[src/rtl/axon_array_ctrl.sv]
// Tile sequencer for the AXON PE array: clears accumulators, feeds k_len operands, flushes skew, drains rows.
// Optional macro AXON_CTRL_PERF_EN adds saturating busy/stall cycle counters (perf_cycles, perf_stalls).
module axon_array_ctrl #(
    parameter int DIMENSION  = 16,
    parameter int ADDR_WIDTH = 10,
    parameter int K_WIDTH    = 10
) (
    input  logic                         clk,
    input  logic                         rst_n,
    input  logic                         start,
    input  logic [K_WIDTH-1:0]           k_len,
    input  logic [ADDR_WIDTH-1:0]        ifmap_base,
    input  logic [ADDR_WIDTH-1:0]        weight_base,
    input  logic [ADDR_WIDTH-1:0]        out_base,
    input  logic                         stall,
    output logic                         busy,
    output logic                         done,
    output logic                         cfg_err,
    output logic                         acc_clr,
    output logic                         rd_en,
    output logic [ADDR_WIDTH-1:0]        ifmap_addr,
    output logic [ADDR_WIDTH-1:0]        weight_addr,
    output logic                         pe_en,
    output logic                         out_we,
    output logic [$clog2(DIMENSION)-1:0] out_sel,
    output logic [ADDR_WIDTH-1:0]        out_addr
`ifdef AXON_CTRL_PERF_EN
    ,
    output logic [31:0]                  perf_cycles,
    output logic [31:0]                  perf_stalls
`endif
);

    localparam int SEL_W = $clog2(DIMENSION);
    localparam int FL_W  = $clog2(2 * DIMENSION);
    localparam logic [FL_W-1:0]  FLUSH_LAST = FL_W'(2 * DIMENSION - 2);
    localparam logic [SEL_W-1:0] ROW_LAST   = SEL_W'(DIMENSION - 1);

    typedef enum logic [2:0] {
        S_IDLE, S_CLEAR, S_FEED, S_FLUSH, S_DRAIN, S_DONE
    } state_t;

    state_t                r_state, w_next;
    logic [K_WIDTH-1:0]    r_k_len, r_kcnt;
    logic [ADDR_WIDTH-1:0] r_ifmap_base, r_weight_base, r_out_base;
    logic [FL_W-1:0]       r_fcnt;
    logic [SEL_W-1:0]      r_row;
    logic                  r_cfg_err;
    logic                  w_accept, w_reject, w_k_last, w_f_last, w_r_last;

    assign w_accept = (r_state == S_IDLE) && start && (k_len != '0);
    assign w_reject = (r_state == S_IDLE) && start && (k_len == '0);
    assign w_k_last = (r_kcnt == r_k_len - K_WIDTH'(1));
    assign w_f_last = (r_fcnt == FLUSH_LAST);
    assign w_r_last = (r_row == ROW_LAST);

    always_ff @(posedge clk or negedge rst_n) begin
        if (!rst_n) r_state <= S_IDLE;
        else        r_state <= w_next;
    end

    always_comb begin
        w_next  = r_state;
        busy    = (r_state != S_IDLE);
        done    = 1'b0;
        acc_clr = 1'b0;
        rd_en   = 1'b0;
        pe_en   = 1'b0;
        out_we  = 1'b0;
        case (r_state)
            S_IDLE:  if (w_accept) w_next = S_CLEAR;
            S_CLEAR: begin
                acc_clr = 1'b1;
                w_next  = S_FEED;
            end
            S_FEED: begin
                rd_en = !stall;
                pe_en = !stall;
                if (!stall && w_k_last) w_next = S_FLUSH;
            end
            S_FLUSH: begin
                pe_en = !stall;
                if (!stall && w_f_last) w_next = S_DRAIN;
            end
            S_DRAIN: begin
                out_we = !stall;
                if (!stall && w_r_last) w_next = S_DONE;
            end
            S_DONE: begin
                done   = 1'b1;
                w_next = S_IDLE;
            end
            default: w_next = S_IDLE;
        endcase
    end

    // Counters only advance on unstalled cycles, so addresses and out_sel hold under stall.
    always_ff @(posedge clk or negedge rst_n) begin
        if (!rst_n) begin
            r_k_len       <= '0;
            r_kcnt        <= '0;
            r_ifmap_base  <= '0;
            r_weight_base <= '0;
            r_out_base    <= '0;
            r_fcnt        <= '0;
            r_row         <= '0;
            r_cfg_err     <= 1'b0;
        end else begin
            r_cfg_err <= w_reject;
            if (w_accept) begin
                r_k_len       <= k_len;
                r_ifmap_base  <= ifmap_base;
                r_weight_base <= weight_base;
                r_out_base    <= out_base;
                r_kcnt        <= '0;
                r_fcnt        <= '0;
                r_row         <= '0;
            end else if (!stall) begin
                case (r_state)
                    S_FEED:  if (!w_k_last) r_kcnt <= r_kcnt + K_WIDTH'(1);
                    S_FLUSH: if (!w_f_last) r_fcnt <= r_fcnt + FL_W'(1);
                    S_DRAIN: if (!w_r_last) r_row  <= r_row + SEL_W'(1);
                    default: ;
                endcase
            end
        end
    end

    assign cfg_err     = r_cfg_err;
    assign ifmap_addr  = r_ifmap_base + ADDR_WIDTH'(r_kcnt);
    assign weight_addr = r_weight_base + ADDR_WIDTH'(r_kcnt);
    assign out_sel     = r_row;
    assign out_addr    = r_out_base + ADDR_WIDTH'(r_row);

`ifdef AXON_CTRL_PERF_EN
    logic [31:0] r_perf_cycles, r_perf_stalls;

    always_ff @(posedge clk or negedge rst_n) begin
        if (!rst_n) begin
            r_perf_cycles <= '0;
            r_perf_stalls <= '0;
        end else if (w_accept) begin
            r_perf_cycles <= '0;
            r_perf_stalls <= '0;
        end else if (r_state != S_IDLE) begin
            if (r_perf_cycles != '1)          r_perf_cycles <= r_perf_cycles + 32'd1;
            if (stall && r_perf_stalls != '1) r_perf_stalls <= r_perf_stalls + 32'd1;
        end
    end

    assign perf_cycles = r_perf_cycles;
    assign perf_stalls = r_perf_stalls;
`endif

endmodule

[config.mk]
export PLATFORM = asap7
export DESIGN_NAME = axon_array_ctrl
export DESIGN_NICKNAME = d
export VERILOG_FILES = /design/src/rtl/axon_array_ctrl.sv
export SDC_FILE = /design/constraint.sdc
export NUM_CORES = 1
export LEC_CHECK = 0
export BUFFER_PORTS_ARGS = -buffer_cell BUFx2_ASAP7_75t_R
export CAP_MARGIN = 10
export CORE_ASPECT_RATIO = 0.6
export CORE_MARGIN = 1
export CORE_UTILIZATION = 58
export CORNER = BC
export DETAILED_ROUTE_END_ITERATION = 10
export PLACE_DENSITY = 0.83
export SKIP_CTS_REPAIR_TIMING = 1
export SLEW_MARGIN = 20
export SYNTH_ARGS = -nofsm -noshare
export SYNTH_HDL_FRONTEND = slang
export SYNTH_SLANG_ARGS = --single-unit
[constraint.sdc]
# times in ps, capacitances in fF
create_clock -name clk -period 350 [get_ports clk]
set_input_delay 35 -clock clk [delete_from_list [all_inputs] [get_ports clk]]
set_output_delay 35 -clock clk [all_outputs]
set_load 1 [all_outputs]
# After elaboration in Yosys (flattened, before gate mapping)
# Index checks and enable logic that the tools add are counted.
# W data, S select, Z words.
[totals] ff_bits=63 out_inout_bits=41
[classes] n_addsub=7 n_eq_ne=16 mux=22 reduce_logical=19
[ops] op="$mux W10" count=4
[ops] op="$add A10 B10 Y10" count=2
[ops] op="$mux W5" count=4
[ops] op="$mux W4" count=4
[ops] op="$pmux W3 S5" count=1
[ops] op="$ne A2 B2 Y1 const B" count=7
[ops] op="$mux W3" count=4
[ops] op="$add A10 B1 Y10 const B" count=1
[ops] op="$add A10 B4 Y10" count=1
[ops] op="$eq A10 B10 Y1" count=1
[ops] op="$logic_not A10 Y1" count=1
[ops] op="$reduce_bool A10 Y1" count=1
[ops] op="$sub A10 B1 Y10 const B" count=1
[ops] op="$reduce_and A3 Y1" count=3
[ops] op="$eq A3 B2 Y1 const B" count=2
[ops] op="$eq A3 B3 Y1 const B" count=2
[ops] op="$logic_and A1 B1 Y1" count=6
[ops] op="$reduce_bool A2 Y1" count=3
[ops] op="$add A5 B1 Y5 const B" count=1
[ops] op="$eq A5 B5 Y1 const B" count=1
[ops] op="$mux W1" count=5
[ops] op="$add A4 B1 Y4 const B" count=1
[ops] op="$eq A4 B4 Y1 const B" count=1
[ops] op="$reduce_and A4 Y1" count=1
[ops] op="6 further kinds" count=6

# Logic depth before layout (Yosys ltp)
# Gate-level depths: netlist of the first run.
[logic_depth] word_depth=6 depth_mapped=11

# Least setup slack after synthesis of the first run
# Ideal clock, no wire load.
[synth_timing] kind="reg2out" startpoint="register r_kcnt[0]" endpoint="output weight_addr[8]" stages_incl_launch_ff=12 path_buffers=1 t_required_ps=315.0 setup_slack_ps=60.3 t_arrival_ps=254.7 cell_sequence="DFFASRHQNx1 BUFx6f OR2x2 MAJx2 MAJx2 INVx1 FAx1 MAJx2 MAJx2 MAJx2 MAJx2 XNOR2x2"
[synth_between] elab_chain_cells=1
[synth_rtl] item="from (decl)" line="44" text="logic [K_WIDTH-1:0] r_k_len, r_kcnt;"
[synth_rtl] item="from (signal assigned)" line="120" text="S_FEED: if (!w_k_last) r_kcnt <= r_kcnt + K_WIDTH'(1);"
[synth_rtl] item="$add A10 B10 Y10" line="131" text="assign weight_addr = r_weight_base + ADDR_WIDTH'(r_kcnt);"
[synth_rtl] item="to (decl)" line="22" text="output logic [ADDR_WIDTH-1:0] weight_addr,"
# No other way between the ends.

# Worst setup path after layout of the first run
[layout_timing] startpoint="register r_weight_base[0]" endpoint="output weight_addr[8]"
[layout_between] elab_chain_cells=1
[layout_rtl] item="from (decl)" line="45" text="logic [ADDR_WIDTH-1:0] r_ifmap_base, r_weight_base, r_out_base;"
[layout_rtl] item="from (signal assigned)" line="113" text="r_weight_base <= weight_base;"
[layout_rtl] item="$add A10 B10 Y10" line="131"
# No other way between the ends.

==> metrics.yaml, run 1 <==
status: "finished, final reports clean"
synth_ff_type: "DFFASRHQNx1"
clk_pin_slew_worst_paths_ps: 17
clk_path_buf_depth: 2
viasPerCell: 6.951
required_ps: 315
firstDrtPassIters: 3
wire_per_inst_um: 1.939
fmax_mhz: 2871
syn_avg_cell_area_um2: 0.1437
finalClockSkew_ps: 3.328
yosysTopAreaCell: "DFFASRHQNx1"
final-hold-violation-count: 0
htree_levels: 3
die_area_um2: 160.0
slew_headroom: 0.3048
die_x_um: 15.68
routabilityCongestion: 0.6004
rr_worst_depth: 6
track_usage: 0.1032
final_util: 0.7254
critPathLaunchType: "flip-flop"
ios: 85
vias: 4928
root_buffer: "BUFx4"
area_growth_pct: 22.85
critical_path_peak_fanout: 3
r2r_end: "r_state[0]$_DFFE_PN0P_"
die_height_um: 10.21
wl_um: 1375
drtAntennaViolNets: 0
initial_core_util: 0.5905
clock_latency_ps: 47
critPathKind: "flip-flop to output port"
rrSetupSlack_ps: 83
cts_tree: "done"
fin_crit_ps: 348.3
syn_inst: 453
num_rows: 30
ys_async_sr_fraction: 1.000
hp-class: "input pin to flip-flop"
hpwl_um: 981.1
worstPathArrival_ps: 313
synth_top_area_frac: 0.3669
yosys-top-cells-area: "DFFASRHQNx1 37%, AO21x1 7.3%, XNOR2x2 5.4%"
synth_area_um2: 65.09
n_antenna_cell: 0
fin_crit_sh: 0.9952
portBuffers: 84
ys_seq_area_frac: 0.3669
fin_nets: 694
worst_slack_ps: 1.679
core_area_um2: 110.2
maxCapViolCount: 0
ir_drop_v: 0.005733
leakage_nw: 45.26
hold_depth: 3
clkSinkCount: 63
synthDistinctLibCells: 48
grt_pass1_wl_um: 2082
drv_slew: 0
m4_usage: 0.05162
yosys_warnings: 1
grt_use_m2: 0.2390
synth_common_cells: "63 x DFFASRHQNx1, 54 x AO21x1, 40 x INVx1, 39 x NOR2x1"
tightest_slew_ps: 222.5
setup_viol: 0
drc: 0
drt-initial-drc-count: 109
use_m3: 0.1938
cts_made_buffers: 9
synth_most_common_cell: "DFFASRHQNx1"
crit_start: "r_weight_base[0]$_DFFE_PN0P_"
detailedPlace.worstSlack_ps: 41.17
busiest_layer: "M2"
cellPowerDensity_nw_per_um2: 28480
crit_path_end_kind: "output port"
rsz0062_at_grt: "true"
grt_overflow: 0
grt_start_max_net_pins: 64
hp-start: "out_base[3]"
drive_above_1_share: 0.4530
grt_pass1_vias: 4312
r2r_start: "r_kcnt[6]$_DFFE_PN0P_"
holdPathEnd: "r_out_base[3]$_DFFE_PN0P_"
synth_seq_cells: 63
stage by stage:
step | hold WS (ps) | total power, mW | TNS (ps) | cell area [um2] | cells
after global placement | 49.78 | 1.947 | 0 | 73.73 | 640
after detailed placement | 49.92 | 1.972 | 0 | 73.73 | 640
after global routing | 5.519 | 2.356 | -5.323 | 79.96 | 709
final | 7.999 | 2.277 | 0 | 79.96 | 709
after CTS | -1.634 | 2.206 | -15.16 | 75.68 | 656
after floorplan | 18.10 | 1.712 | 0 | 67.80 | 515
worst max-delay path by stage:
stage                     slack, ps  depth (start not counted)             end
after CTS                       -11                         10  weight_addr[8]
after global placement           46                         10  weight_addr[8]
final                             2                         11  weight_addr[8]
after floorplan                  60                         11  weight_addr[8]
after global routing             -5                         11  weight_addr[8]
after detailed placement         41                         10  weight_addr[8]
layout make-up:
class                      instances  area (um2)
clock buffer                      13       1.691
clock inverter                     3      0.2624
fill                             549       30.27
inverter                          41       1.852
multi-input combinational        321       36.67
sequential                        63       23.88
tap                               60       1.750
tie                               63       2.756
timing repair buffer             145       11.10
layer usage:
metal  vias up  wire [um]
M1        1840          -
M2        2655        491
M3         380        650
M4          53        194
M5           0         38
M6           0          0
M7           -          0
cell usage in the layout (no fill, tap or decap), drive strengths merged, types with 9 or more instances in the layout:
cell type	synthesis	final
AND2	18	18
AND3	27	27
AO21	55	55
BUF	27	158
DFFASRHQN	63	63
INV	41	44
MAJ	12	12
NAND2	13	13
NOR2	39	39
OA21	11	11
OA211	9	9
OR2	10	10
OR3	16	16
OR4	10	10
TIEHI	1	63
XNOR2	28	28
XOR2	22	22
worst max-delay path: stages (launching register included):
cell,delay [ps]
DFFASRHQNx1,50
OR2x2,23
MAJx2,23
MAJx2,22
INVx2,8
FAx1,17
MAJx2,26
MAJx2,22
MAJx2,21
MAJx2,21
XNOR2x2,21
BUFx3,12
where the power goes:
part	leakage (nW)	switching [mW]	internal [mW]
Combinational	36.6	0.558	0.849
Clock	1.61	0.107	0.127
Sequential	7.06	0.203	0.433
Total	45.3	0.867	1.41
registers in the layout, summed over array words and instances (netlist names):
signal         count
cfg_err            1
out_sel            4
r_fcnt             5
r_ifmap_base      10
r_k_len           10
r_kcnt            10
r_out_base        10
r_state            3
r_weight_base     10
cells by family after synthesis:
kind of cell,share of synthesized area
compound gates,0.1711
simple gates,0.2245
flops,0.3669
other cells,0.0006720
buf+inv,0.06922
xor+xnor,0.1246
fa+ha+maj,0.04301
Power figures use the tool's default switching activity.
==> run 2, diff against run 1 <==
- CORE_UTILIZATION: 58 -> 62
- PLACE_DENSITY: 0.83 -> 0.88
- clock period: 350 -> 410 ps (I/O delays scaled with it)
==> metrics.yaml, run 2 (synthesis results as in run 1) <==
status: "finished, final reports clean"
drv_slew: 0
critPathLaunchType: "flip-flop"
num_rows: 29
crit_chain: "OR2x2 > MAJx2 > MAJx2 > INVx1 > FAx1 > MAJx2 > MAJx2 > MAJx2 > MAJx2 > XNOR2x2 > BUFx2"
whs_ps: 5.112
root_buffer: "BUFx4"
rrSetupSlack_ps: 130
grt_pass1_vias: 4251
clkSinkCount: 63
fin_crit_sh: 0.9351
cellPowerDensity_nw_per_um2: 24380
cpMaxStageDelayCell: "DFFASRHQNx1"
rsz0062_at_grt: "false"
drc: 0
hpwl_um: 919.4
drt-initial-drc-count: 130
required_ps: 369
crit_path_end_kind: "output port"
m2_length_um: 452
fin_cells: 648
drive_above_1_share: 0.3915
wl_um: 1234
final_util: 0.7230
ios: 85
fin_crit_ps: 383.4
place_inst: 632
finalClockSkew_ps: 2.759
grt_start_max_net_pins: 64
cts_made_buffers: 9
cts_tree: "done"
r2r_end: "r_k_len[3]$_DFFE_PN0P_"
setup_viol: 0
firstDrtPassIters: 4
slew_headroom: 0.3481
p_total_mw: 1.818
clk_path_buf_depth: 2
core_area_um2: 103.2
tightest_slew_ps: 208.6
routabilityCongestion: 0.5597
fmax_mhz: 2608
htree_levels: 3
route.m3.wl_um: 565
worstPathArrival_ps: 342
wire_per_inst_um: 1.904
ir_drop_v: 0.004710
r2r_start: "r_state[0]$_DFFE_PN0P_"
viasPerCell: 7.159
die_height_um: 9.936
final_common_cell: "BUFx2"
clk_pin_slew_worst_paths_ps: 16
rr_worst_depth: 6
mostFrequentLayoutCells: "88 x BUFx2, 63 x DFFASRHQNx1, 63 x TIEHIx1, 54 x AO21x1, 40 x INVx1"
portBuffers: 84
vias: 4639
max_stage_delay_ps: 65
fin_setup_tns_ps: 0
die_area_um2: 151.3
track_usage: 0.1019
crit_start: "r_kcnt[0]$_DFFE_PN0P_"
grt_pass1_wl_um: 1980
n_antenna_cell: 0
fin_nets: 635
final-hold-violation-count: 0
clock_latency_ps: 47
path_common_cell: "MAJx2"
cp-endpoint: "weight_addr[8]"
hp-class: "input pin to flip-flop"
area_growth_pct: 14.61
drtAntennaViolNets: 0
nFillCells: 525
grt_overflow: 0
leakage_nw: 40.33
m4WireLength_um: 175
critPathKind: "flip-flop to output port"
die_x_um: 15.23
critical_path_peak_fanout: 9
maxCapViolCount: 0
initial_core_util: 0.6309
run 2: cell types whose count changed in the layout (fill, tap and decap cells not counted), sizes merged:
| cell | before | now |
|---|---|---|
| BUF | 158 | 99 |
run 2: worst max-delay path, delay by kind of cell (launching register included):
kind / cells / cell delay, ps
flops: 1 / 65
simple gates: 1 / 30
xor+xnor: 1 / 21
buf+inv: 2 / 22
fa+ha+maj: 7 / 156
run 2: power by group:
part	internal [mW]	leakage (nW)	switching (mW)
Clock	0.0685	1.02	0.0846
Sequential	0.370	7.06	0.188
Combinational	0.671	32.2	0.435
Total	1.11	40.3	0.709
run 2: worst min-delay path by stage:
| stage | endpoint | slack (ps) | start | depth (start not counted) |
|---|---|---|---|---|
| 2_1_floorplan | cfg_err$_DFF_PN0_ | 24 | rst_n | 0 |
| 3_3_place_gp | r_fcnt[3]$_DFFE_PN0P_ | 51 | r_fcnt[3]$_DFFE_PN0P_ | 2 |
| 3_5_place_dp | r_fcnt[3]$_DFFE_PN0P_ | 51 | r_fcnt[3]$_DFFE_PN0P_ | 2 |
| 4_1_cts | r_out_base[8]$_DFFE_PN0P_ | 4 | out_base[8] | 2 |
| 5_1_grt | r_out_base[8]$_DFFE_PN0P_ | 3 | out_base[8] | 2 |
| 6_report | r_out_base[5]$_DFFE_PN0P_ | 5 | out_base[5] | 2 |
run 2: area by class of cell:
class / instances / area, um2 / area share
Clock inverter: 3 / 0.2333 / 0.003127
Inverter: 41 / 1.808 / 0.02424
Multi-Input combinational cell: 321 / 36.65 / 0.4914
Tie cell: 63 / 2.756 / 0.03694
Timing Repair Buffer: 86 / 6.357 / 0.08522
Clock buffer: 13 / 1.210 / 0.01622
Tap cell: 58 / 1.691 / 0.02267
Sequential cell: 63 / 23.88 / 0.3202
run 2: layer usage:
| layer | part of all wire | track usage | up-vias |
|---|---|---|---|
| M7 | 0 | 0 | - |
| M4 | 0.14 | 0.04885 | 47 |
| M2 | 0.37 | 0.2394 | 2511 |
| M6 | 0 | 0 | 0 |
| M3 | 0.46 | 0.1859 | 359 |
| M1 | - | - | 1722 |
| M5 | 0.033 | 0.02926 | 0 |
run 2: metrics by stage:
stage / instance area, um2 / setup WS (ps)
3_3_place_gp: 73.15 / 83.03
6_report: 74.59 / 26.60
4_1_cts: 74.59 / 27.27
5_1_grt: 74.59 / 17.67
3_5_place_dp: 73.15 / 80.10
2_1_floorplan: 67.80 / 114.3
==> run 3, diff against run 2 <==
- CORE_UTILIZATION: 62 -> 52
- GPL_TIMING_DRIVEN: default -> 0
- PLACE_DENSITY: 0.88 -> 0.79
- clock period: 410 -> 330 ps (I/O delays scaled with it)
==> metrics.yaml, run 3 (synthesis results as in run 1) <==
drtAntennaViolNets: 0
fin_crit_ps: 352.2
setup_viol: 3
num_rows: 31
drv_slew: 0
wl_um: 1440
use_m3: 0.1782
clock_latency_ps: 47
hp-class: "input pin to flip-flop"
critPathLaunchType: "flip-flop"
status: "complete, but fails checks"
maxCapViolCount: 0
holdPathEnd: "r_state[0]$_DFFE_PN0P_"
r2r_start: "r_k_len[1]$_DFFE_PN0P_"
drt-initial-drc-count: 110
mostFrequentLayoutCells: "124 x BUFx2, 63 x DFFASRHQNx1, 63 x TIEHIx1, 54 x AO21x1, 39 x NOR2x1"
initial_core_util: 0.5414
grt_overflow: 0
worst_slack_ps: -22.22
cellPowerDensity_nw_per_um2: 30110
fin_nets: 707
critPathKind: "flip-flop to output port"
critPathBufInv: 3
rrSetupSlack_ps: 90
slew_headroom: 0.2694
fin_crit_sh: 1.067
n_antenna_cell: 0
whs_ps: 6.594
required_ps: 297
grt_pass1_vias: 4495
cp_top_family: "adder cells"
die_height_um: 10.67
htree_levels: 3
fin_cells: 724
leakage_nw: 47.22
portBuffers: 83
crit_chain: "BUFx6f > OR2x6 > MAJx2 > MAJx2 > INVx2 > FAx1 > MAJx2 > MAJx2 > MAJx2 > MAJx2 > XNOR2x2 > BUFx3"
ios: 85
rsz0062_at_grt: "true"
die_x_um: 16.44
drive_above_1_share: 0.4637
clkSinkCount: 63
drc: 0
multi_input_area_um2: 36.76
p_total_mw: 2.457
vias: 5080
path_common_cell: "MAJx2"
violations: "negative setup slack"
routabilityCongestion: 0.5824
final_common_cell: "BUFx2"
root_buffer: "BUFx4"
core_area_um2: 120.2
fin_setup_tns_ps: -47.25
m4_usage: 0.04462
hp-start: "stall"
r2r_end: "r_kcnt[5]$_DFFE_PN0P_"
cpMaxStageDelayCell: "DFFASRHQNx1"
firstDrtPassIters: 4
final_util: 0.6786
place_inst: 660
cts_tree: "done"
cts_made_buffers: 9
ir_drop_v: 0.007113
finalClockSkew_ps: 3.083
crit_path_end_kind: "output port"
area_growth_pct: 25.36
track_usage: 0.09990
viasPerCell: 7.017
worstPathArrival_ps: 319
rr_worst_depth: 7
die_area_um2: 175.4
grt_pass1_wl_um: 2192
fmax_mhz: 2839
busiest_layer: "M2"
grt_use_m2: 0.2481
max_stage_delay_ps: 43
grt_start_max_net_pins: 64
critical_path_peak_fanout: 4
final-hold-violation-count: 0
tightest_slew_ps: 233.8
clk_path_buf_depth: 2
clk_pin_slew_worst_paths_ps: 16
hold_depth: 3
wire_per_inst_um: 1.989
hpwl_um: 1056
nFillCells: 621
regArea_um2: 23.88
-- run 3: cell types whose count changed in the layout (fill, tap and decap cells not counted), sizes merged --
cell and delta:
BUF +74, INV -2
-- run 3: worst max path at each step --
stage	from	depth (start not counted)	slack (ps)	endpoint
6_report	r_kcnt[0]$_DFFE_PN0P_	12	-22	weight_addr[8]
3_3_place_gp	r_kcnt[0]$_DFFE_PN0P_	12	22	weight_addr[8]
3_5_place_dp	r_kcnt[0]$_DFFE_PN0P_	12	20	weight_addr[8]
5_1_grt	r_kcnt[0]$_DFFE_PN0P_	12	-29	weight_addr[8]
4_1_cts	r_kcnt[0]$_DFFE_PN0P_	12	-31	weight_addr[8]
2_1_floorplan	r_kcnt[0]$_DFFE_PN0P_	11	42	weight_addr[8]
-- run 3: metal layers --
layer	wire length (um)	share of wire
M2	558	0.39
M7	0	0
M4	178	0.12
M3	666	0.46
M6	0	0
M5	37	0.026
-- run 3: final cells by class --
cell class | count | share of cell area
timing repair buffer | 131 | 0.1204
sequential | 63 | 0.2927
tap | 62 | 0.02216
clock buffer | 15 | 0.02377
buffer | 27 | 0.03306
inverter | 41 | 0.02269
tie | 63 | 0.03377
clock inverter | 1 | 0.0008935
multi-input combinational | 321 | 0.4505
-- run 3: worst reg2reg max path, delay by kind of cell (launching register included) --
family / cells / stage delay (ps)
buffers and inverters: 1 / 19
AO/OA/AOI/OAI: 2 / 52
flip-flops: 1 / 60
AND/OR/NAND/NOR: 3 / 69
XOR/XNOR: 1 / 27
-- run 3: power breakdown --
part	internal [mW]	total [mW]	switching (mW)
combinational	0.925	1.57	0.643
sequential	0.460	0.634	0.174
clock	0.148	0.255	0.106
-- run 3: stage by stage --
step	worst slack, ps	area, um2
2_1_floorplan	42.25	67.80
3_3_place_gp	22.41	75.66
3_5_place_dp	20.44	75.66
4_1_cts	-31.43	77.67
5_1_grt	-28.89	81.59
6_report	-22.22	81.59
